### src/rtl/count_monitor.sv
// Observer for an up/down counter output: running min/max, modular step, wrap counts
// and hysteresis threshold alarms. Define COUNT_MONITOR_SAT_EN for saturating wrap counters.
module count_monitor #(
  parameter int W    = 8,
  parameter int HOLD = 2,
  parameter int CW   = 4
) (
  input  logic          clk,
  input  logic          rst,
  input  logic [W-1:0]  q_in,
  input  logic          sample,
  input  logic          clr,
  input  logic [W-1:0]  hi_thr,
  input  logic [W-1:0]  lo_thr,
  output logic [W-1:0]  q_min,
  output logic [W-1:0]  q_max,
  output logic [W-1:0]  delta,
  output logic [CW-1:0] wrap_up_cnt,
  output logic [CW-1:0] wrap_dn_cnt,
  output logic          alarm_hi,
  output logic          alarm_lo
);

  localparam int SW = $clog2(HOLD + 1);
  localparam logic [SW-1:0] HOLD_V = SW'(HOLD);
  localparam logic [W-1:0]  ONES   = {W{1'b1}};

  typedef enum logic [1:0] {IDLE, TRACK, ALARM_HI, ALARM_LO} state_t;

  state_t         state;
  logic [W-1:0]   prev;
  logic           prev_valid;
  logic [SW-1:0]  streak;
  logic           streak_hi;

  logic           q_hi;
  logic           q_lo;
  logic           wrap_up_hit;
  logic           wrap_dn_hit;
  logic [SW-1:0]  run_len;

  function automatic logic [CW-1:0] bump(input logic [CW-1:0] cnt);
`ifdef COUNT_MONITOR_SAT_EN
    return (cnt == {CW{1'b1}}) ? cnt : cnt + 1'b1;
`else
    return cnt + 1'b1;
`endif
  endfunction

  always_comb begin
    q_hi        = q_in > hi_thr;
    q_lo        = !q_hi && (q_in < lo_thr);
    wrap_up_hit = prev_valid && (prev == ONES) && (q_in == '0);
    wrap_dn_hit = prev_valid && (prev == '0) && (q_in == ONES);
    run_len     = '0;
    // A streak continues only while the qualifying direction is unchanged.
    if (q_hi || q_lo) begin
      if (streak != '0 && streak_hi == q_hi)
        run_len = (streak >= HOLD_V) ? streak : streak + 1'b1;
      else
        run_len = SW'(1);
    end
  end

  always_ff @(posedge clk or posedge rst) begin
    if (rst) begin
      q_min       <= ONES;
      q_max       <= '0;
      delta       <= '0;
      wrap_up_cnt <= '0;
      wrap_dn_cnt <= '0;
      alarm_hi    <= 1'b0;
      alarm_lo    <= 1'b0;
      state       <= IDLE;
      streak      <= '0;
      streak_hi   <= 1'b0;
      prev        <= '0;
      prev_valid  <= 1'b0;
    end else if (clr) begin
      q_min       <= ONES;
      q_max       <= '0;
      delta       <= '0;
      wrap_up_cnt <= '0;
      wrap_dn_cnt <= '0;
      alarm_hi    <= 1'b0;
      alarm_lo    <= 1'b0;
      state       <= IDLE;
      streak      <= '0;
      streak_hi   <= 1'b0;
      prev        <= '0;
      prev_valid  <= 1'b0;
    end else if (sample) begin
      if (q_in < q_min) q_min <= q_in;
      if (q_in > q_max) q_max <= q_in;
      prev       <= q_in;
      prev_valid <= 1'b1;
      delta      <= prev_valid ? q_in - prev : '0;
      if (wrap_up_hit) wrap_up_cnt <= bump(wrap_up_cnt);
      if (wrap_dn_hit) wrap_dn_cnt <= bump(wrap_dn_cnt);

      case (state)
        IDLE: begin
          state     <= TRACK;
          streak    <= run_len;
          streak_hi <= q_hi;
        end
        TRACK: begin
          if (run_len >= HOLD_V) begin
            state    <= q_hi ? ALARM_HI : ALARM_LO;
            alarm_hi <= q_hi;
            alarm_lo <= !q_hi;
            streak   <= '0;
          end else begin
            streak    <= run_len;
            streak_hi <= q_hi;
          end
        end
        ALARM_HI: begin
          // The exit sample seeds a lo streak; no direct jump to ALARM_LO.
          if (!q_hi) begin
            state     <= TRACK;
            alarm_hi  <= 1'b0;
            streak    <= q_lo ? SW'(1) : '0;
            streak_hi <= 1'b0;
          end else begin
            streak <= '0;
          end
        end
        ALARM_LO: begin
          if (q_in >= lo_thr) begin
            state     <= TRACK;
            alarm_lo  <= 1'b0;
            streak    <= q_hi ? SW'(1) : '0;
            streak_hi <= 1'b1;
          end else begin
            streak <= '0;
          end
        end
        default: state <= IDLE;
      endcase
    end
  end

endmodule

### config.mk
export PLATFORM = asap7
export DESIGN_NAME = count_monitor
export DESIGN_NICKNAME = d
export VERILOG_FILES = /design/src/rtl/count_monitor.sv
export SDC_FILE = /design/constraint.sdc
export NUM_CORES = 1
export LEC_CHECK = 0
export BUFFER_PORTS_ARGS = -buffer_cell BUFx2_ASAP7_75t_R
export CORE_MARGIN = 0.75
export CORE_UTILIZATION = 62
export CORNER = WC
export DETAILED_ROUTE_END_ITERATION = 8
export PLACE_DENSITY = 0.87
export SETUP_SLACK_MARGIN = 40.0
export SYNTH_ARGS = -nofsm -noshare
export SYNTH_HDL_FRONTEND = slang
export SYNTH_SLANG_ARGS = --single-unit
export TNS_END_PERCENT = 100
### constraint.sdc
# times in ps, capacitances in fF
create_clock -name clk -period 1950 [get_ports clk]
set_input_delay 390 -clock clk [delete_from_list [all_inputs] [get_ports clk]]
set_output_delay 390 -clock clk [all_outputs]
set_load 3 [all_outputs]
### asap7_excerpts/config.mk
# Excerpt of asap7/config.mk
# A value set with ?= is a default, which the design's own settings replace.
export DONT_USE_CELLS          = *x1p*_ASAP7* *xp*_ASAP7*
export DONT_USE_CELLS          += SDF* ICG*
export MIN_ROUTING_LAYER       ?= M2
export MIN_CLK_ROUTING_LAYER   ?= M4
export MAX_ROUTING_LAYER       ?= M7
### asap7_excerpts/tech.lef
# Excerpt of asap7/lef/asap7_tech_1x_201209.lef
LAYER M1
  TYPE ROUTING ;
  DIRECTION VERTICAL ;
  PITCH 0.036 ;
  WIDTH 0.018 ;
END M1
LAYER M2
  TYPE ROUTING ;
  DIRECTION HORIZONTAL ;
  WIDTH 0.018 ;
  PITCH 0.045 0.036 ;
END M2
LAYER M3
  TYPE ROUTING ;
  DIRECTION VERTICAL ;
  PITCH 0.036 ;
  WIDTH 0.018 ;
END M3
LAYER M4
  TYPE ROUTING ;
  DIRECTION HORIZONTAL ;
  PITCH 0.048 ;
  WIDTH 0.024 ;
END M4
LAYER M5
  TYPE ROUTING ;
  DIRECTION VERTICAL ;
  PITCH 0.048 ;
  WIDTH 0.024 ;
END M5
LAYER M6
  TYPE ROUTING ;
  DIRECTION HORIZONTAL ;
  PITCH 0.064 ;
  WIDTH 0.032 ;
END M6
LAYER M7
  TYPE ROUTING ;
  DIRECTION VERTICAL ;
  PITCH 0.064 ;
  WIDTH 0.032 ;
  TYPE ROUTING ;
  DIRECTION VERTICAL ;
END M7
# Excerpt of asap7/lef/asap7sc7p5t_28_R_1x_220121a.lef
SITE asap7sc7p5t
  CLASS CORE ;
  SIZE 0.054 BY 0.270 ;
END asap7sc7p5t
### asap7_excerpts/setRC.tcl
# Excerpt of asap7/setRC.tcl
# kohm/um and fF/um, for estimates until the routed wires are extracted.
set_layer_rc -layer M2 -resistance 4.62311E-02 -capacitance 1.84542E-01
set_layer_rc -layer M3 -resistance 3.63251E-02 -capacitance 1.53955E-01
set_layer_rc -layer M4 -resistance 2.03083E-02 -capacitance 1.89434E-01
set_layer_rc -layer M5 -resistance 1.93005E-02 -capacitance 1.71593E-01
set_layer_rc -layer M6 -resistance 1.18619E-02 -capacitance 1.76146E-01
set_layer_rc -layer M7 -resistance 1.25311E-02 -capacitance 1.47030E-01
set_wire_rc -signal -resistance 3.23151E-02 -capacitance 1.73323E-01
set_wire_rc -clock -resistance 5.13971E-02 -capacitance 1.44549E-01
### asap7_excerpts/cells.lib
/* Excerpt of the cell library that the flow read, with its values unchanged. It holds, for a
   selection of cell families, the type with the most instances after synthesis of run 1. Some cells
   of the worst setup path after layout of run 1 are included. Delay tables are given for some arcs
   of that path, cut to the rows and columns near its slews and loads. Where several tables fit an
   arc's edges, the slowest sets its delay; tables that set no delay on this path are left out.
   Units and nominal conditions, the same in each file, are given once. Other cells, attributes and
   tables are omitted. */
/* asap7/lib/NLDM/asap7sc7p5t_AO_RVT_SS_nldm_211120.lib.gz */
library (asap7sc7p5t_AO_RVT_SS_nldm_211120) {
  delay_model : table_lookup;
  capacitive_load_unit (1,ff);
  leakage_power_unit : "1pW";
  time_unit : "1ps";
  voltage_unit : "1V";
  nom_temperature : 100;
  nom_voltage : 0.63;
  operating_conditions (PVT_0P63V_100C) {
    process : 1;
    temperature : 100;
    voltage : 0.63;
  }
  lu_table_template (delay_template_7x7_x1) {
    variable_1 : input_net_transition;
    variable_2 : total_output_net_capacitance;
  }
  cell (AO32x1_ASAP7_75t_R) {
    area : 0.11664;
    pin (Y) {
      direction : output;
      function : "(A1 * A2 * A3) + (B1 * B2)";
      timing () {
        related_pin : "A3";
        timing_sense : positive_unate;
        timing_type : combinational;
        when : "(A1 * A2 * B1 * !B2)";
        cell_rise (delay_template_7x7_x1) {
          index_1 ("5, 10, 20");
          index_2 ("0.72, 1.44, 2.88");
          values ( \
            "33.3711, 39.2808, 49.5612", \
            "34.5884, 40.4984, 50.7772", \
            "36.7287, 42.633, 52.9088" \
          );
        }
      }
    }
    pin (A1) {
      direction : input;
      capacitance : 0.466978;
    }
    pin (A2) {
      direction : input;
      capacitance : 0.382854;
    }
    pin (A3) {
      direction : input;
      capacitance : 0.431154;
    }
    pin (B1) {
      direction : input;
      capacitance : 0.415392;
    }
    pin (B2) {
      direction : input;
      capacitance : 0.373094;
    }
  }
}
/* asap7/lib/NLDM/asap7sc7p5t_INVBUF_RVT_SS_nldm_220122.lib.gz */
library (asap7sc7p5t_INVBUF_RVT_SS_nldm_211120) {
  lu_table_template (delay_template_7x7_x1) {
    variable_1 : input_net_transition;
    variable_2 : total_output_net_capacitance;
  }
  cell (BUFx2_ASAP7_75t_R) {
    area : 0.0729;
    leakage_power () {
      value : 1885.9;
    }
    pin (Y) {
      direction : output;
      function : "A";
      timing () {
        related_pin : "A";
        timing_sense : positive_unate;
        timing_type : combinational;
        cell_fall (delay_template_7x7_x1) {
          index_1 ("5, 10");
          index_2 ("5.76, 11.52, 23.04");
          values ( \
            "40.2369, 54.6986, 82.7959", \
            "41.8852, 56.3616, 84.4575" \
          );
        }
      }
    }
    pin (A) {
      direction : input;
      capacitance : 0.5065;
    }
  }
  cell (INVx1_ASAP7_75t_R) {
    area : 0.04374;
    leakage_power () {
      value : 707.158;
    }
    pin (Y) {
      direction : output;
      function : "!A";
    }
    pin (A) {
      direction : input;
      capacitance : 0.578766;
    }
  }
}
/* asap7/lib/NLDM/asap7sc7p5t_SEQ_RVT_SS_nldm_220123.lib */
library (asap7sc7p5t_SEQ_RVT_SS_nldm_220123) {
  cell (DFFASRHQNx1_ASAP7_75t_R) {
    area : 0.37908;
    leakage_power () {
      value : 4004.39;
    }
    pin (QN) {
      direction : output;
      function : "IQN";
    }
    pin (CLK) {
      direction : input;
      capacitance : 0.433982;
    }
    pin (D) {
      direction : input;
      capacitance : 0.527811;
    }
    pin (RESETN) {
      direction : input;
      capacitance : 0.704025;
    }
    pin (SETN) {
      direction : input;
      capacitance : 1.02641;
    }
    ff (IQN,IQNN) {
      clear : "!SETN";
      clocked_on : "CLK";
      next_state : "!D";
      preset : "!RESETN";
    }
  }
}
/* asap7/lib/NLDM/asap7sc7p5t_SIMPLE_RVT_SS_nldm_211120.lib.gz */
library (asap7sc7p5t_SIMPLE_RVT_SS_nldm_211120) {
  lu_table_template (delay_template_7x7_x1) {
    variable_1 : input_net_transition;
    variable_2 : total_output_net_capacitance;
  }
  cell (FAx1_ASAP7_75t_R) {
    area : 0.20412;
    pin (CON) {
      direction : output;
      function : "(!A * !B) + (!A * !CI) + (!B * !CI)";
      timing () {
        related_pin : "CI";
        timing_sense : negative_unate;
        timing_type : combinational;
        when : "(A * !B)";
        cell_fall (delay_template_7x7_x1) {
          index_1 ("80, 160");
          index_2 ("1.44, 2.88");
          values ( \
            "50.4605, 65.0699", \
            "67.4817, 86.9333" \
          );
        }
      }
    }
    pin (SN) {
      direction : output;
      function : "(A * B * !CI) + (A * !B * CI) + (!A * B * CI) + (!A * !B * !CI)";
    }
    pin (A) {
      direction : input;
      capacitance : 1.68142;
    }
    pin (B) {
      direction : input;
      capacitance : 1.83977;
    }
    pin (CI) {
      direction : input;
      capacitance : 1.3961;
    }
  }
  cell (MAJx2_ASAP7_75t_R) {
    area : 0.13122;
    pin (Y) {
      direction : output;
      function : "(A * B) + (A * C) + (B * C)";
      timing () {
        related_pin : "C";
        timing_sense : positive_unate;
        timing_type : combinational;
        when : "(!A * B)";
        cell_fall (delay_template_7x7_x1) {
          index_1 ("20, 40, 80");
          index_2 ("1.44, 2.88");
          values ( \
            "45.5792, 51.0205", \
            "50.9122, 56.3438", \
            "59.708, 65.3224" \
          );
        }
      }
    }
    pin (A) {
      direction : input;
      capacitance : 0.55588;
    }
    pin (B) {
      direction : input;
      capacitance : 1.04623;
    }
    pin (C) {
      direction : input;
      capacitance : 0.882621;
    }
  }
  cell (NAND2x1_ASAP7_75t_R) {
    area : 0.08748;
    leakage_power () {
      value : 1019.9;
    }
    pin (Y) {
      direction : output;
      function : "(!A) + (!B)";
    }
    pin (A) {
      direction : input;
      capacitance : 0.924899;
    }
    pin (B) {
      direction : input;
      capacitance : 0.924444;
    }
  }
  cell (OR2x2_ASAP7_75t_R) {
    area : 0.08748;
    pin (Y) {
      direction : output;
      function : "(A) + (B)";
      timing () {
        related_pin : "B";
        timing_sense : positive_unate;
        timing_type : combinational;
        cell_fall (delay_template_7x7_x1) {
          index_1 ("40, 80");
          index_2 ("1.44, 2.88");
          values ( \
            "45.0362, 50.2291", \
            "54.9314, 60.3567" \
          );
        }
      }
    }
    pin (A) {
      direction : input;
      capacitance : 0.473034;
    }
    pin (B) {
      direction : input;
      capacitance : 0.486821;
    }
  }
  cell (XNOR2x2_ASAP7_75t_R) {
    area : 0.16038;
    pin (Y) {
      direction : output;
      function : "(A * B) + (!A * !B)";
      timing () {
        related_pin : "B";
        timing_sense : negative_unate;
        timing_type : combinational;
        when : "!A";
        cell_rise (delay_template_7x7_x1) {
          index_1 ("10, 20, 40");
          index_2 ("1.44, 2.88");
          values ( \
            "43.8185, 49.056", \
            "46.7809, 52.0103", \
            "52.4053, 57.6436" \
          );
        }
      }
    }
    pin (A) {
      direction : input;
      capacitance : 0.902191;
    }
    pin (B) {
      direction : input;
      capacitance : 0.858791;
    }
  }
}
After elaboration in Yosys (flattened, before gate mapping):

Index checks and enable logic that the tools add are counted.

* bits in registers: 48
* bits in latches: 0
* RAM bits: 0
* bits in read-only memories: 0
* input port bits: 28
* output and inout bits: 34
* word-level logic and storage cells: 112
* memories: 0

* add/sub/neg operators: 4
* multiply operators: 0
* div/mod/pow operators: 0
* magnitude comparators: 7
* eq/ne operators: 10
* shift-type cells: 0
* multiplexer cells: 52
* bitwise operators: 0
* reduce and logical (&&, ||, !) cells: 27

Operators with widths (number)
* $mux W8: 11
* $mux W4: 6
* $mux W2: 11
* $mux W1: 19
* $eq A8 B8 Y1 const B: 2
* $gt A8 B8 Y1: 2
* $logic_not A8 Y1: 2
* $lt A8 B8 Y1: 2
* $pmux W2 S4: 2
* $reduce_and A4 Y1: 4
* $ne A3 B3 Y1 const B: 4
* $reduce_bool A2 Y1: 6
* $add A4 B1 Y4 const B: 2
* $ge A8 B8 Y1: 1
* $reduce_and A2 Y1: 4
* $sub A8 B8 Y8: 1
* $logic_and A1 B1 Y1: 6
* $reduce_bool A3 Y1: 2
* $eq A2 B2 Y1 const B: 2
* $ge A2 B2 Y1 const B: 2
* $pmux W1 S2: 2
* $pmux W1 S4: 1
* $add A2 B1 Y2 const B: 1
* $eq A2 B1 Y1 const B: 1
* 4 further kinds: 4

Longest topological paths before layout:

Gate-level depths: netlist of run 1.

* depth after elaboration: 10
* gate-level depth with buffers: 12
* gate-level depth less buffers: 9

Worst setup path after synthesis of run 1:

OpenSTA, ideal clock, no wires.

* kind: input to register
* start point: input port q_in[0]
* end point: register delta[7]
* library setup time: 33.3 ps
* arrival: 884.7 ps
* data required time: 1916.7 ps
* path slack: 1032.1 ps
* stages on the path: 12
* buffers on the path: 3
* cells stage by stage: BUFx3 > OR2x2 > BUFx2 > FAx1 > FAx1 > MAJx2 > MAJx2 > MAJx2 > MAJx2 > XNOR2x2 > AO32x1 > BUFx2

* word-level cells in the longest chain between the ends: 4

Ends and longest elaborated chain
* from (decl): line 10 `input logic [W-1:0] q_in,`
* $sub A8 B8 Y8: line 97 `delta <= prev_valid ? q_in - prev : '0;`
* $mux W8: line 97
* $mux W8: line 92 `end else if (sample) begin`
* $mux W8: line 79 `end else if (clr) begin`
* to (signal assigned): line 97
* to (decl): line 17 `output logic [W-1:0] delta,`

No other way between the ends. The select of a mux whose other input is x is not followed.
A chain may end at the register's enable or synchronous reset.

Worst setup path after layout of run 1:

Same ends and word-level chain as after synthesis.

Cells and area after synthesis of run 1, for the excerpt's cell types:

Instances and area
* INVx1: number 55, area 2.406 sq um
* DFFASRHQNx1: number 48, area 18.196 sq um
* BUFx2: number 35, area 2.552 sq um
* NAND2x1: number 30, area 2.624 sq um
* XNOR2x2: number 23, area 3.689 sq um
* OR2x2: number 10, area 0.875 sq um
* AO32x1: number 9, area 1.050 sq um
* MAJx2: number 8, area 1.050 sq um
* FAx1: number 2, area 0.408 sq um
* types not in the excerpt (33): number 150, area 17.467 sq um
* total: number 370, area 50.316 sq um

Slew, load and delay along the final worst setup path of run 1:

Extracted parasitics: loads include the wires, and delays are computed at the effective capacitance, not at the whole load.

* kind: input to register
* input arrival: 390.0 ps

Arc by arc
* BUFx2: timing arc A->Y, transitions fall->fall, wire delay to the input 0.0 ps, input transition 0.1 ps, fanout 14, output load 10.70 fF, arc delay 49.5 ps, output arrival 439.6 ps
* OR2x2: timing arc B->Y, transitions fall->fall, wire delay to the input 2.9 ps, input transition 65.1 ps, fanout 2, output load 2.18 fF, arc delay 53.9 ps, output arrival 496.3 ps
* FAx1: timing arc CI->CON, transitions fall->rise, wire delay to the input 0.3 ps, input transition 22.9 ps, fanout 1, output load 1.43 fF, arc delay 42.2 ps, output arrival 538.9 ps
* FAx1: timing arc CI->CON, transitions rise->fall, wire delay to the input 0.1 ps, input transition 80.4 ps, fanout 2, output load 2.11 fF, arc delay 57.3 ps, output arrival 596.2 ps
* MAJx2: timing arc C->Y, transitions fall->fall, wire delay to the input 0.1 ps, input transition 67.9 ps, fanout 2, output load 2.16 fF, arc delay 59.7 ps, output arrival 656.1 ps
* MAJx2: timing arc C->Y, transitions fall->fall, wire delay to the input 0.2 ps, input transition 24.3 ps, fanout 2, output load 1.94 fF, arc delay 48.6 ps, output arrival 704.9 ps
* MAJx2: timing arc C->Y, transitions fall->fall, wire delay to the input 0.1 ps, input transition 23.5 ps, fanout 2, output load 1.92 fF, arc delay 48.3 ps, output arrival 753.3 ps
* MAJx2: timing arc C->Y, transitions fall->fall, wire delay to the input 0.1 ps, input transition 23.3 ps, fanout 1, output load 0.97 fF, arc delay 44.7 ps, output arrival 798.1 ps
* XNOR2x2: timing arc B->Y, transitions fall->rise, wire delay to the input 0.1 ps, input transition 18.1 ps, fanout 1, output load 0.48 fF, arc delay 42.7 ps, output arrival 840.9 ps
* AO32x1: timing arc A3->Y, transitions rise->rise, wire delay to the input 0.0 ps, input transition 13.0 ps, fanout 1, output load 0.66 fF, arc delay 34.7 ps, output arrival 875.6 ps

* arrival: 875.7 ps
* data required time: 2008.2 ps
* path slack: 1132.5 ps

==> qor.yml, run 1 <==
status: "complete, no violations"
hp-start: "delta[6]$_DFFE_PP0P_"
grt_pass1_wl_um: 1580
r2r_start: "prev[0]$_DFFE_PP0P_"
rows: 33
synth-seq-cells: 48
register_area_um2: 18.2
synth_area_leader_cell: "DFFASRHQNx1"
cts_hold_buffers: 0
n_antenna_cell: 0
cpMaxStageDelayCell: "MAJx2"
ctsResizeCount: 0
syn_avg_cell_area_um2: 0.136
die_h_um: 10.5
routed_wl_um: 965
vias: 3648
criticalPathCategory: "input pin to flop"
vdd_drop_max_mv: 0.297
cts_tree: "done"
drive_gt1_share_pct: 40.3
skew_ps: 9.26
dp_hpwl_um: 728
cp-start-kind: "input pin"
fin_crit_ps: 817
core_um2: 79.9
grt_max_degree: 34
rsz0062_at_grt: "no"
r2r_slack_ps: 1366
finalHoldViolations: 0
grt_pass1_vias: 3478
root_buffer: "BUFx2"
drtIter0Drc: 120
cap_violations: 0
stdcell_area_um2: 56.0
finalSetupTns_ps: 0
worstPathCellList: "BUFx2 -> OR2x2 -> FAx1 -> FAx1 -> MAJx2 -> MAJx2 -> MAJx2 -> MAJx2 -> XNOR2x2 -> AO32x1"
crit_required_ps: 2008
syn_inst: 370
wirelength_m2_um: 305
end_kind: "flop"
wire_per_inst_um: 1.89
clk_path_buf_depth: 2
start_util_pct: 63.0
crit_path_max_incr_delay_ps: 60
syn_to_final_growth_pct: 11.2
drc: 0
clkTransAtPathRegs_ps: 69
cp_num_buf_inv: 1
m3WireLength_um: 509
grt-ovfl-total: 0
gr-usage-all-layers_pct: 11.0
dieArea_um2: 110
yosys-top-cells-area: "DFFASRHQNx1 36%, XNOR2x2 7.3%, NAND2x1 5.2%, BUFx2 5.1%, OA211x2 4.9%"
cts_setup_buffers: 0
multiInputGateArea_um2: 25.8
slew_viol_final: 0
synth.distinct_cells: 42
layout.cells.non_filler: 510
final.period_utilization_pct: 41.9
route.m4.wl_um: 114
synth.top_cell.area_share_pct: 36.2
whs_path_depth: 2
first_pass_iters: 3
seq_area_frac_synth_pct: 36.2
dp_cells: 502
htreeDepth: 2
cts_sinks: 48
num-nets-final: 473
critical-path-top-delay-family: "adder cells"
async_flop_share_pct: 100
syn_area_um2: 50.3
place.gp.congestion: 0.550
viasPerCell: 7.15
critPathMaxFanout: 14
tightest_slew_ps: 232
die_w_um: 10.5
yosysWarningCount: 1
io_buffers: 61
worst_r2r_endpoint: "delta[7]$_DFFE_PP0P_"
synth-main-ff-cell: "DFFASRHQNx1"
reg2reg_depth: 9
utilization_pct: 70.1
worstHoldEndpoint: "delta[6]$_DFFE_PP0P_"
hold_class: "flop to flop"
slew_headroom_pct: 27.4
finalPower_w: 0.0000476
p_per_area_nw_per_um2: 851
io_pins: 62
clock_latency_ps: 86
ant_nets: 0
arrival_ps: 876
finalSetupViolCount: 0
fmax_mhz: 1220
placed_area_um2: 55.3
leakage_nw: 530
cts_buffers: 5
fillCellCount: 438
cpMostUsedCell: "MAJx2"
[routing by layer]
| metal | vias up | global-route usage [%] | share of wire [%] |
|---|---|---|---|
| M1 | 1329 | - | - |
| M6 | 0 | 0 | 0 |
| M3 | 262 | 24.2 | 53 |
| M4 | 51 | 2.83 | 12 |
| M2 | 2006 | 23.2 | 32 |
| M7 | - | 0 | 0 |
| M5 | 0 | 2.83 | 3.6 |
[registers in the layout, indices dropped and copies added (netlist names)]
name	cells
alarm_hi	1
alarm_lo	1
delta	8
prev	8
prev_valid	1
q_max	8
q_min	8
state	2
streak	2
streak_hi	1
wrap_dn_cnt	4
wrap_up_cnt	4
[synthesized netlist by cell type, drive strengths merged (5+ instances only)]
| cell type | count |
|---|---|
| OA21 | 9 |
| XNOR2 | 26 |
| BUF | 44 |
| OR2 | 10 |
| INV | 59 |
| OA22 | 12 |
| MAJ | 8 |
| AO32 | 9 |
| OA211 | 21 |
| AND3 | 5 |
| AO21 | 10 |
| NAND2 | 30 |
| AOI21 | 5 |
| OR3 | 13 |
| DFFASRHQN | 48 |
| AND4 | 5 |
| AND2 | 10 |
| OAI21 | 8 |
[report_power, final]
part	leakage (nW)	internal, W	total [W]	switching, W
Clock	10.4	0.00000403	0.0000114	0.00000740
Combinational	417	0.00000812	0.0000171	0.00000859
Sequential	103	0.0000172	0.0000191	0.00000178
[metrics by stage]
step | worst slack (ps) | hold slack (ps)
3_5_place_dp | 1039 | 101
6_report | 1133 | 97.0
2_1_floorplan | 1032 | 100
4_1_cts | 1136 | 98.2
5_1_grt | 1128 | 102
3_3_place_gp | 1049 | 99.4
[worst max-delay path by stage]
| stage | startpoint | end | slack (ps) | cells past startpoint |
|---|---|---|---|---|
| 2_1_floorplan | q_in[0] | delta[7]$_DFFE_PP0P_ | 1032 | 12 |
| 3_3_place_gp | q_in[0] | delta[7]$_DFFE_PP0P_ | 1049 | 10 |
| 3_5_place_dp | q_in[0] | delta[7]$_DFFE_PP0P_ | 1039 | 10 |
| 4_1_cts | q_in[0] | delta[7]$_DFFE_PP0P_ | 1136 | 10 |
| 5_1_grt | q_in[0] | delta[7]$_DFFE_PP0P_ | 1128 | 10 |
| 6_report | q_in[0] | delta[7]$_DFFE_PP0P_ | 1133 | 10 |
[worst register-to-register path, stage by stage, from the launching register on]
cell and delay [ps]:
DFFASRHQNx1 128, OR2x2 53, FAx1 43, FAx1 57, MAJx2 60, MAJx2 49
MAJx2 48, MAJx2 45, XNOR2x2 43, AO32x1 35
[final cells by class]
cell class,instances,share of cell area (%)
tap,66,3.44
clock inverter,1,0.156
multi-input combinational,218,46.1
clock buffer,7,1.09
timing repair buffer,63,8.21
tie,48,3.75
inverter,59,4.77
sequential,48,32.5
[cell families (layout without fill, tap and decap cells)]
group | Yosys count | in the layout | share of synthesized area, %
compound gates | 94 | 94 | 23.6
xor+xnor | 27 | 27 | 8.69
fa+ha+maj | 10 | 10 | 2.90
buf+inv | 103 | 130 | 12.5
flops | 48 | 48 | 36.2
other cells | 1 | 48 | 0.0869
simple gates | 87 | 87 | 16.1
[layout by cell type (no fill, tap or decap), types with 2 or more instances in the layout]
| cell | netlist | routed |
|---|---|---|
| AND4x1 | 4 | 4 |
| BUFx2 | 35 | 69 |
| OAI21x1 | 8 | 8 |
| AO32x1 | 9 | 9 |
| OR5x1 | 4 | 4 |
| AOI22x1 | 3 | 3 |
| OA21x2 | 9 | 9 |
| OA211x2 | 21 | 21 |
| XNOR2x1 | 3 | 3 |
| AND3x1 | 5 | 5 |
| AND2x2 | 10 | 10 |
| INVx1 | 55 | 54 |
| INVx2 | 3 | 4 |
| AO22x1 | 4 | 4 |
| AO21x1 | 8 | 8 |
| MAJx2 | 8 | 8 |
| NOR2x1 | 4 | 4 |
| FAx1 | 2 | 2 |
| OR4x1 | 4 | 4 |
| AO221x1 | 3 | 3 |
| OAI22x1 | 4 | 4 |
| XNOR2x2 | 23 | 23 |
| AOI21x1 | 5 | 5 |
| OR2x2 | 10 | 10 |
| AO21x2 | 2 | 2 |
| OA31x2 | 2 | 2 |
| TIEHIx1 | 1 | 48 |
| OR3x1 | 13 | 13 |
| DFFASRHQNx1 | 48 | 48 |
| OA22x2 | 12 | 12 |
| NAND2x1 | 30 | 30 |
Power figures use the tool's default switching activity.
==> run 2, diff against run 1 <==
--- a/config.mk
+++ b/config.mk
@@ -7,10 +7,10 @@
 export LEC_CHECK = 0
 export BUFFER_PORTS_ARGS = -buffer_cell BUFx2_ASAP7_75t_R
 export CORE_MARGIN = 0.75
-export CORE_UTILIZATION = 62
+export CORE_UTILIZATION = 52
 export CORNER = WC
 export DETAILED_ROUTE_END_ITERATION = 8
-export PLACE_DENSITY = 0.87
+export PLACE_DENSITY = 0.78
 export SETUP_SLACK_MARGIN = 40.0
 export SYNTH_ARGS = -nofsm -noshare
 export SYNTH_HDL_FRONTEND = slang
==> constraint.sdc (replaced) <==
# times in ps, capacitances in fF
create_clock -name clk -period 660 [get_ports clk]
set_input_delay 132 -clock clk [delete_from_list [all_inputs] [get_ports clk]]
set_output_delay 132 -clock clk [all_outputs]
set_load 3 [all_outputs]
==> run 2 against run 1 <==
  * Clock-buffer cell count decreased by 2
  * Critical path depth shrank 1
  * Sequential power rose to 2.9 times the previous value
  * Routed wire length did not move
  * First-iteration DRC count up 5.0%
  * Utilization is 11 points lower
  * Largest power group unchanged
  * Combinational power grew to 2.9 times the previous value
  * Setup slack got worse by 1100 ps
  * Sequential share of layout area down 0.29 points
==> qor.yml, run 2 (synthesis gave the netlist of run 1 again) <==
status: "complete, no violations"  # unchanged
grt_pass1_wl_um: 1570  # was 1580 µm
cts_buffers: 5  # unchanged
criticalPathCategory: "flop to flop"  # was input pin to flop
io_buffers: 61  # unchanged
rsz0062_at_grt: "no"  # unchanged
finalSetupTns_ps: 0  # unchanged
core_um2: 95.5  # was 79.9 µm²
power_switching_w: 0.0000523  # was 0.0000178 W
drtIter0Drc: 126  # was 120
switching_share_pct: 38.7  # was 37.3%
die_h_um: 11.3  # was 10.5 µm
clkTransAtPathRegs_ps: 64  # was 69 ps
cts_tree: "done"  # unchanged
io_pins: 62  # unchanged
p_clk_share_pct: 21.3  # was 24.0%
mostFrequentLayoutCell: "BUFx2"  # unchanged
dieArea_um2: 129  # was 110 µm²
ctsResizeCount: 0  # unchanged
routed_wl_um: 965  # unchanged
end_kind: "flop"  # unchanged
cap_violations: 0  # unchanged
reg2reg_depth: 9  # unchanged
grt_max_degree: 33  # was 34
stdcell_area_um2: 56.5  # was 56.0 µm²
arrival_ps: 656  # was 876 ps
cp-start-kind: "flop"  # was input pin
die_w_um: 11.3  # was 10.5 µm
layout.cells.non_filler: 522  # was 510
leakage_nw: 533  # was 530 nW
slew_headroom_pct: 27.0  # was 27.4%
finalHoldViolations: 0  # unchanged
htreeDepth: 2  # unchanged
skew_ps: 8.12  # was 9.26 ps
p_per_area_nw_per_um2: 2390  # was 851 nW/µm²
rows: 36  # was 33
critPathMaxFanout: 4  # was 14
drc: 0  # unchanged
p_seq_share_pct: 41.5  # was 40.0%
start_util_pct: 52.7  # was 63.0%
drive_gt1_share_pct: 41.1  # was 40.3%
num-nets-final: 480  # was 473
cts_sinks: 48  # unchanged
utilization_pct: 59.1  # was 70.1%
grt-ovfl-total: 0  # unchanged
ant_nets: 0  # unchanged
grt_pass1_vias: 3440  # was 3478
placed_area_um2: 56.0  # was 55.3 µm²
place.gp.congestion: 0.554  # was 0.550
hold_class: "input pin to flop"  # was flop to flop
r2r_start: "prev[0]$_DFFE_PP0P_"  # unchanged
wire_per_inst_um: 1.85  # was 1.89 µm
r2r_slack_ps: 65  # was 1366 ps
clk_path_buf_depth: 2  # unchanged
worst_r2r_endpoint: "delta[7]$_DFFE_PP0P_"  # unchanged
gr-usage-all-layers_pct: 9.61  # was 11.0%
viasPerCell: 6.89  # was 7.15
crit_required_ps: 720  # was 2008 ps
final_cell_mix: "75 x BUFx2, 54 x INVx1, 48 x DFFASRHQNx1, 48 x TIEHIx1, 30 x NAND2x1"  # was 69 x BUFx2, 54 x INVx1, 48 x DFFASRHQNx1, 48 x TIEHIx1, 30 x NAND2x1
vdd_drop_max_mv: 0.811  # was 0.297 mV
worstHoldEndpoint: "streak[1]$_DFFE_PP0P_"  # was delta[6]$_DFFE_PP0P_
n_antenna_cell: 0  # unchanged
cts_setup_buffers: 0  # unchanged
intPower_w: 0.0000824  # was 0.0000293 W
fin_crit_ps: 595
dp_cells: 515  # was 502
dp_hpwl_um: 729  # was 728 µm
hp-start: "clr"  # was delta[6]$_DFFE_PP0P_
fmax_mhz: 1680
vias: 3594  # was 3648
clock_latency_ps: 86  # about the same
syn_to_final_growth_pct: 12.2  # was 11.2%
finalSetupViolCount: 0  # unchanged
whs_path_depth: 2  # unchanged
combPwrFrac_pct: 37.2  # was 36.0%
tightest_slew_ps: 234  # was 232 ps
final.period_utilization_pct: 90.2
root_buffer: "BUFx2"  # unchanged
slew_viol_final: 0  # unchanged
cts_hold_buffers: 0  # unchanged
first_pass_iters: 4  # was 3
## run 2: cell types whose count changed in the layout (fill, tap and decap cells not counted)
cell   previous run  this run
BUFx8             1         0
INVx4             1         0
INVx3             1         3
BUFx2            69        75
## run 2: metal layers
layer | routed length, µm | share of wire (%) | track usage, %
M4 | 99 | 10 | 2.12
M2 | 344 | 36 | 21.6
M5 | 32 | 3.3 | 2.80
M3 | 489 | 51 | 20.3
M7 | 0 | 0 | 0
M6 | 0 | 0 | 0
## run 2: how the worst max path moves through the flow
stage                                 to  cells past startpoint                start  slack [ps]
floorplan           delta[7]$_DFFE_PP0P_                     12              q_in[0]          14
global placement    delta[7]$_DFFE_PP0P_                     10              q_in[0]          41
detailed placement  delta[7]$_DFFE_PP0P_                     10              q_in[0]          39
CTS                 delta[7]$_DFFE_PP0P_                      9  prev[0]$_DFFE_PP0P_          65
global route        delta[7]$_DFFE_PP0P_                      9  prev[0]$_DFFE_PP0P_          51
finish              delta[7]$_DFFE_PP0P_                      9  prev[0]$_DFFE_PP0P_          65
## run 2: critical path: stages (launching register included)
cell and delay [ps]:
DFFASRHQNx1 128, OR2x2 53, FAx1 50, FAx1 58
MAJx2 63, MAJx2 46, MAJx2 51, MAJx2 44
XNOR2x2 43, AO32x1 34
## run 2: final cells by class
| class | instances | area (µm²) |
|---|---|---|
| well taps | 72 | 2.10 |
| flip-flops and latches | 48 | 18.2 |
| tie cells | 48 | 2.10 |
| repair buffers | 70 | 5.10 |
| clock buffers | 5 | 0.365 |
| multi-input cells | 218 | 25.8 |
| clock inverters | 2 | 0.146 |
| fillers | 533 | 39.1 |
| inverters | 59 | 2.67 |
## run 2: power groups by stage
stage | combinational, W | clock, W | sequential (W)
global route | 0.0000530 | 0.0000309 | 0.0000565
CTS | 0.0000503 | 0.0000287 | 0.0000561
finish | 0.0000503 | 0.0000288 | 0.0000561
global placement | 0.0000495 | 0 | 0.0000574
detailed placement | 0.0000501 | 0 | 0.0000576
floorplan | 0.0000452 | 0 | 0.0000561
## run 2: per-stage QoR
stage | hold WS [ps] | setup WS [ps] | total power, W
after detailed placement | 100 | 39.5 | 0.000108
after CTS | 72.0 | 64.7 | 0.000135
after floorplan | 100 | 14.1 | 0.000101
final | 72.1 | 64.9 | 0.000135
after global routing | 68.7 | 51.3 | 0.000140
after global placement | 99.9 | 41.0 | 0.000107
==> run 3, diff against run 2 <==
--- a/config.mk
+++ b/config.mk
@@ -5,12 +5,12 @@
 export SDC_FILE = /design/constraint.sdc
 export NUM_CORES = 1
 export LEC_CHECK = 0
-export BUFFER_PORTS_ARGS = -buffer_cell BUFx2_ASAP7_75t_R
 export CORE_MARGIN = 0.75
-export CORE_UTILIZATION = 52
+export CORE_UTILIZATION = 58
 export CORNER = WC
 export DETAILED_ROUTE_END_ITERATION = 8
-export PLACE_DENSITY = 0.78
+export DONT_BUFFER_PORTS = 1
+export PLACE_DENSITY = 0.85
 export SETUP_SLACK_MARGIN = 40.0
 export SYNTH_ARGS = -nofsm -noshare
 export SYNTH_HDL_FRONTEND = slang
==> constraint.sdc (replaced) <==
# times in ps, capacitances in fF
create_clock -name clk -period 660 [get_ports clk]
set_input_delay 99 -clock clk [delete_from_list [all_inputs] [get_ports clk]]
set_output_delay 99 -clock clk [all_outputs]
set_load 3 [all_outputs]
==> run 3 against run 2 <==
  * First-iteration DRC count fell by 13%
  * Hold slack got worse by 62 ps
  * Non-clock buffer count fell by 66
  * Routed wire length fell by 6.0%
  * Setup slack improved by 6.2 ps
  * Critical endpoint unchanged
  * Critical path type unchanged
  * Cell area fell by 8.6%
  * Critical path depth did not move
  * Clock-buffer cell count did not move
  * Flip-flop and latch count did not move
==> qor.yml, run 3 (synthesis gave the netlist of run 1 again) <==
status: "complete, no violations"  # unchanged
grt_pass1_wl_um: 1480  # was 1570 µm
layout.cells.non_filler: 453  # was 522
finalSetupViolCount: 0  # unchanged
hp-start: "sample"  # was clr
first_pass_iters: 3  # was 4
register_area_um2: 18.2  # unchanged
route.m4.wl_um: 115  # was 99 µm
multiInputGateArea_um2: 25.8  # unchanged
fin_crit_ps: 589  # was 595 ps
io_buffers: 0  # was 61
cp-start-kind: "flop"  # unchanged
arrival_ps: 650  # was 656 ps
dp_cells: 444  # was 515
io_pins: 62  # unchanged
fmax_mhz: 1700  # was 1680 MHz
cts_tree: "done"  # unchanged
vdd_drop_max_mv: 0.814  # was 0.811 mV
reg2reg_depth: 9  # unchanged
drc: 0  # unchanged
placed_area_um2: 51.0  # was 56.0 µm²
grt_use_m3_pct: 20.8  # was 20.3%
cpMostUsedCell: "MAJx2"  # unchanged
dieArea_um2: 117  # was 129 µm²
rsz0062_at_grt: "no"  # unchanged
wirelength_m2_um: 290  # was 344 µm
die_w_um: 10.8  # was 11.3 µm
critical-path-top-delay-family: "adder cells"  # unchanged
gr-usage-m2_pct: 21.4  # was 21.6%
clock_latency_ps: 85  # was 86 ps
whs_path_depth: 1  # was 2
hold_class: "input pin to flop"  # unchanged
crit_path_max_incr_delay_ps: 126  # was 128 ps
leakage_nw: 445  # was 533 nW
clkTransAtPathRegs_ps: 69  # was 64 ps
end_kind: "flop"  # unchanged
cap_violations: 0  # unchanged
criticalPathCategory: "flop to flop"  # unchanged
r2r_slack_ps: 71  # was 65 ps
slew_headroom_pct: 41.2  # was 27.0%
routed_wl_um: 907  # was 965 µm
grt-ovfl-total: 0  # unchanged
place.gp.congestion: 0.562  # was 0.554
viasPerCell: 7.50  # was 6.89
skew_ps: 9.02  # was 8.12 ps
die_h_um: 10.8  # was 11.3 µm
gr-usage-m4_pct: 2.89  # was 2.12%
grt_max_degree: 26  # was 33
start_util_pct: 59.0  # was 52.7%
drive_gt1_share_pct: 31.2  # was 41.1%
ant_nets: 0  # unchanged
syn_to_final_growth_pct: 2.58  # was 12.2%
worstPathCellList: "OR2x2 -> FAx1 -> FAx1 -> MAJx2 -> MAJx2 -> MAJx2 -> MAJx2 -> XNOR2x2 -> AO32x1"  # unchanged
worst_r2r_endpoint: "delta[7]$_DFFE_PP0P_"  # unchanged
fillCellCount: 453  # was 533
core_um2: 85.3  # was 95.5 µm²
final_cell_mix: "54 x INVx1, 48 x DFFASRHQNx1, 48 x TIEHIx1"  # was 75 x BUFx2, 54 x INVx1, 48 x DFFASRHQNx1, 48 x TIEHIx1, 30 x NAND2x1
busiest_layer: "M2"  # unchanged
worstHoldEndpoint: "prev_valid$_DFFE_PP0P_"  # was streak[1]$_DFFE_PP0P_
drtIter0Drc: 109  # was 126
r2r_start: "prev[0]$_DFFE_PP0P_"  # unchanged
wire_per_inst_um: 2.00  # was 1.85 µm
finalHoldViolations: 0  # unchanged
finalSetupTns_ps: 0  # unchanged
m3WireLength_um: 452  # was 489 µm
utilization_pct: 60.5  # was 59.1%
cpMaxStageDelayCell: "DFFASRHQNx1"  # unchanged
rows: 34  # was 36
critPathMaxFanout: 4  # unchanged
stdcell_area_um2: 51.6  # was 56.5 µm²
htreeDepth: 2  # unchanged
cts_sinks: 48  # unchanged
num-nets-final: 414  # was 480
cp_num_buf_inv: 0  # unchanged
p_per_area_nw_per_um2: 2460  # was 2390 nW/µm²
mostFrequentLayoutCell: "INVx1"  # was BUFx2
final.period_utilization_pct: 89.2  # was 90.2%
vias: 3396  # was 3594
tightest_slew_ps: 188  # was 234 ps
cts_buffers: 5  # unchanged
gr-usage-all-layers_pct: 9.88  # was 9.61%
n_antenna_cell: 0  # unchanged
root_buffer: "BUFx2"  # unchanged
crit_required_ps: 721  # was 720 ps
slew_viol_final: 0  # unchanged
clk_path_buf_depth: 2  # unchanged
grt_pass1_vias: 3166  # was 3440
dp_hpwl_um: 672  # was 729 µm
run 3: metal layers:
layer	vias to the layer above	part of all wire, %
M1	1212	-
M2	1868	32
M3	268	50
M4	48	13
M5	0	5.4
M6	0	0
M7	-	0
run 3: worst max-delay path by stage:
stage                                   start                   end  slack (ps)  depth (start not counted)
after floorplan                       q_in[0]  delta[7]$_DFFE_PP0P_          42                         12
after global placement    prev[0]$_DFFE_PP0P_  delta[7]$_DFFE_PP0P_          90                          9
after detailed placement  prev[0]$_DFFE_PP0P_  delta[7]$_DFFE_PP0P_          81                          9
after CTS                 prev[0]$_DFFE_PP0P_  delta[7]$_DFFE_PP0P_          73                          9
after global routing      prev[0]$_DFFE_PP0P_  delta[7]$_DFFE_PP0P_          54                          9
final                     prev[0]$_DFFE_PP0P_  delta[7]$_DFFE_PP0P_          71                          9
run 3: cell type report:
class                           instances  area share [%]
Clock inverter                          3           0.424
Multi-Input combinational cell        218            50.0
Inverter                               59            5.17
Tap cell                               68            3.84
Tie cell                               48            4.07
Sequential cell                        48            35.3
Timing Repair Buffer                    4           0.565
Clock buffer                            5           0.706
run 3: timing repair:
action	CTS	global route
setup buffers	0	0
gates resized for setup	0	0
hold buffers	1	0
hold endpoints to repair	3	0
run 3: worst register-to-register path: cells and delay by family (launching register included):
| kind | cells | stage delay (ps) |
|---|---|---|
| AND/OR/NAND/NOR | 1 | 53 |
| adder cells (fa/ha/maj) | 6 | 311 |
| XOR/XNOR | 1 | 43 |
| AO/OA/AOI/OAI | 1 | 34 |
| flip-flops | 1 | 126 |
run 3: per-stage QoR:
stage / setup WS, ps / total power [W] / hold WS, ps
floorplan: 42.0 / 0.000101 / 100
global placement: 90.2 / 0.0000978 / 90.2
detailed placement: 80.8 / 0.0000985 / 89.7
CTS: 73.1 / 0.000127 / 7.30
global route: 54.0 / 0.000132 / 1.72
finish: 71.0 / 0.000127 / 9.82
run 3: report_power, final:
part	internal [W]	total [W]	switching [W]
Sequential	0.0000508	0.0000561	0.00000524
Clock	0.00000779	0.0000295	0.0000217
Combinational	0.0000205	0.0000413	0.0000205
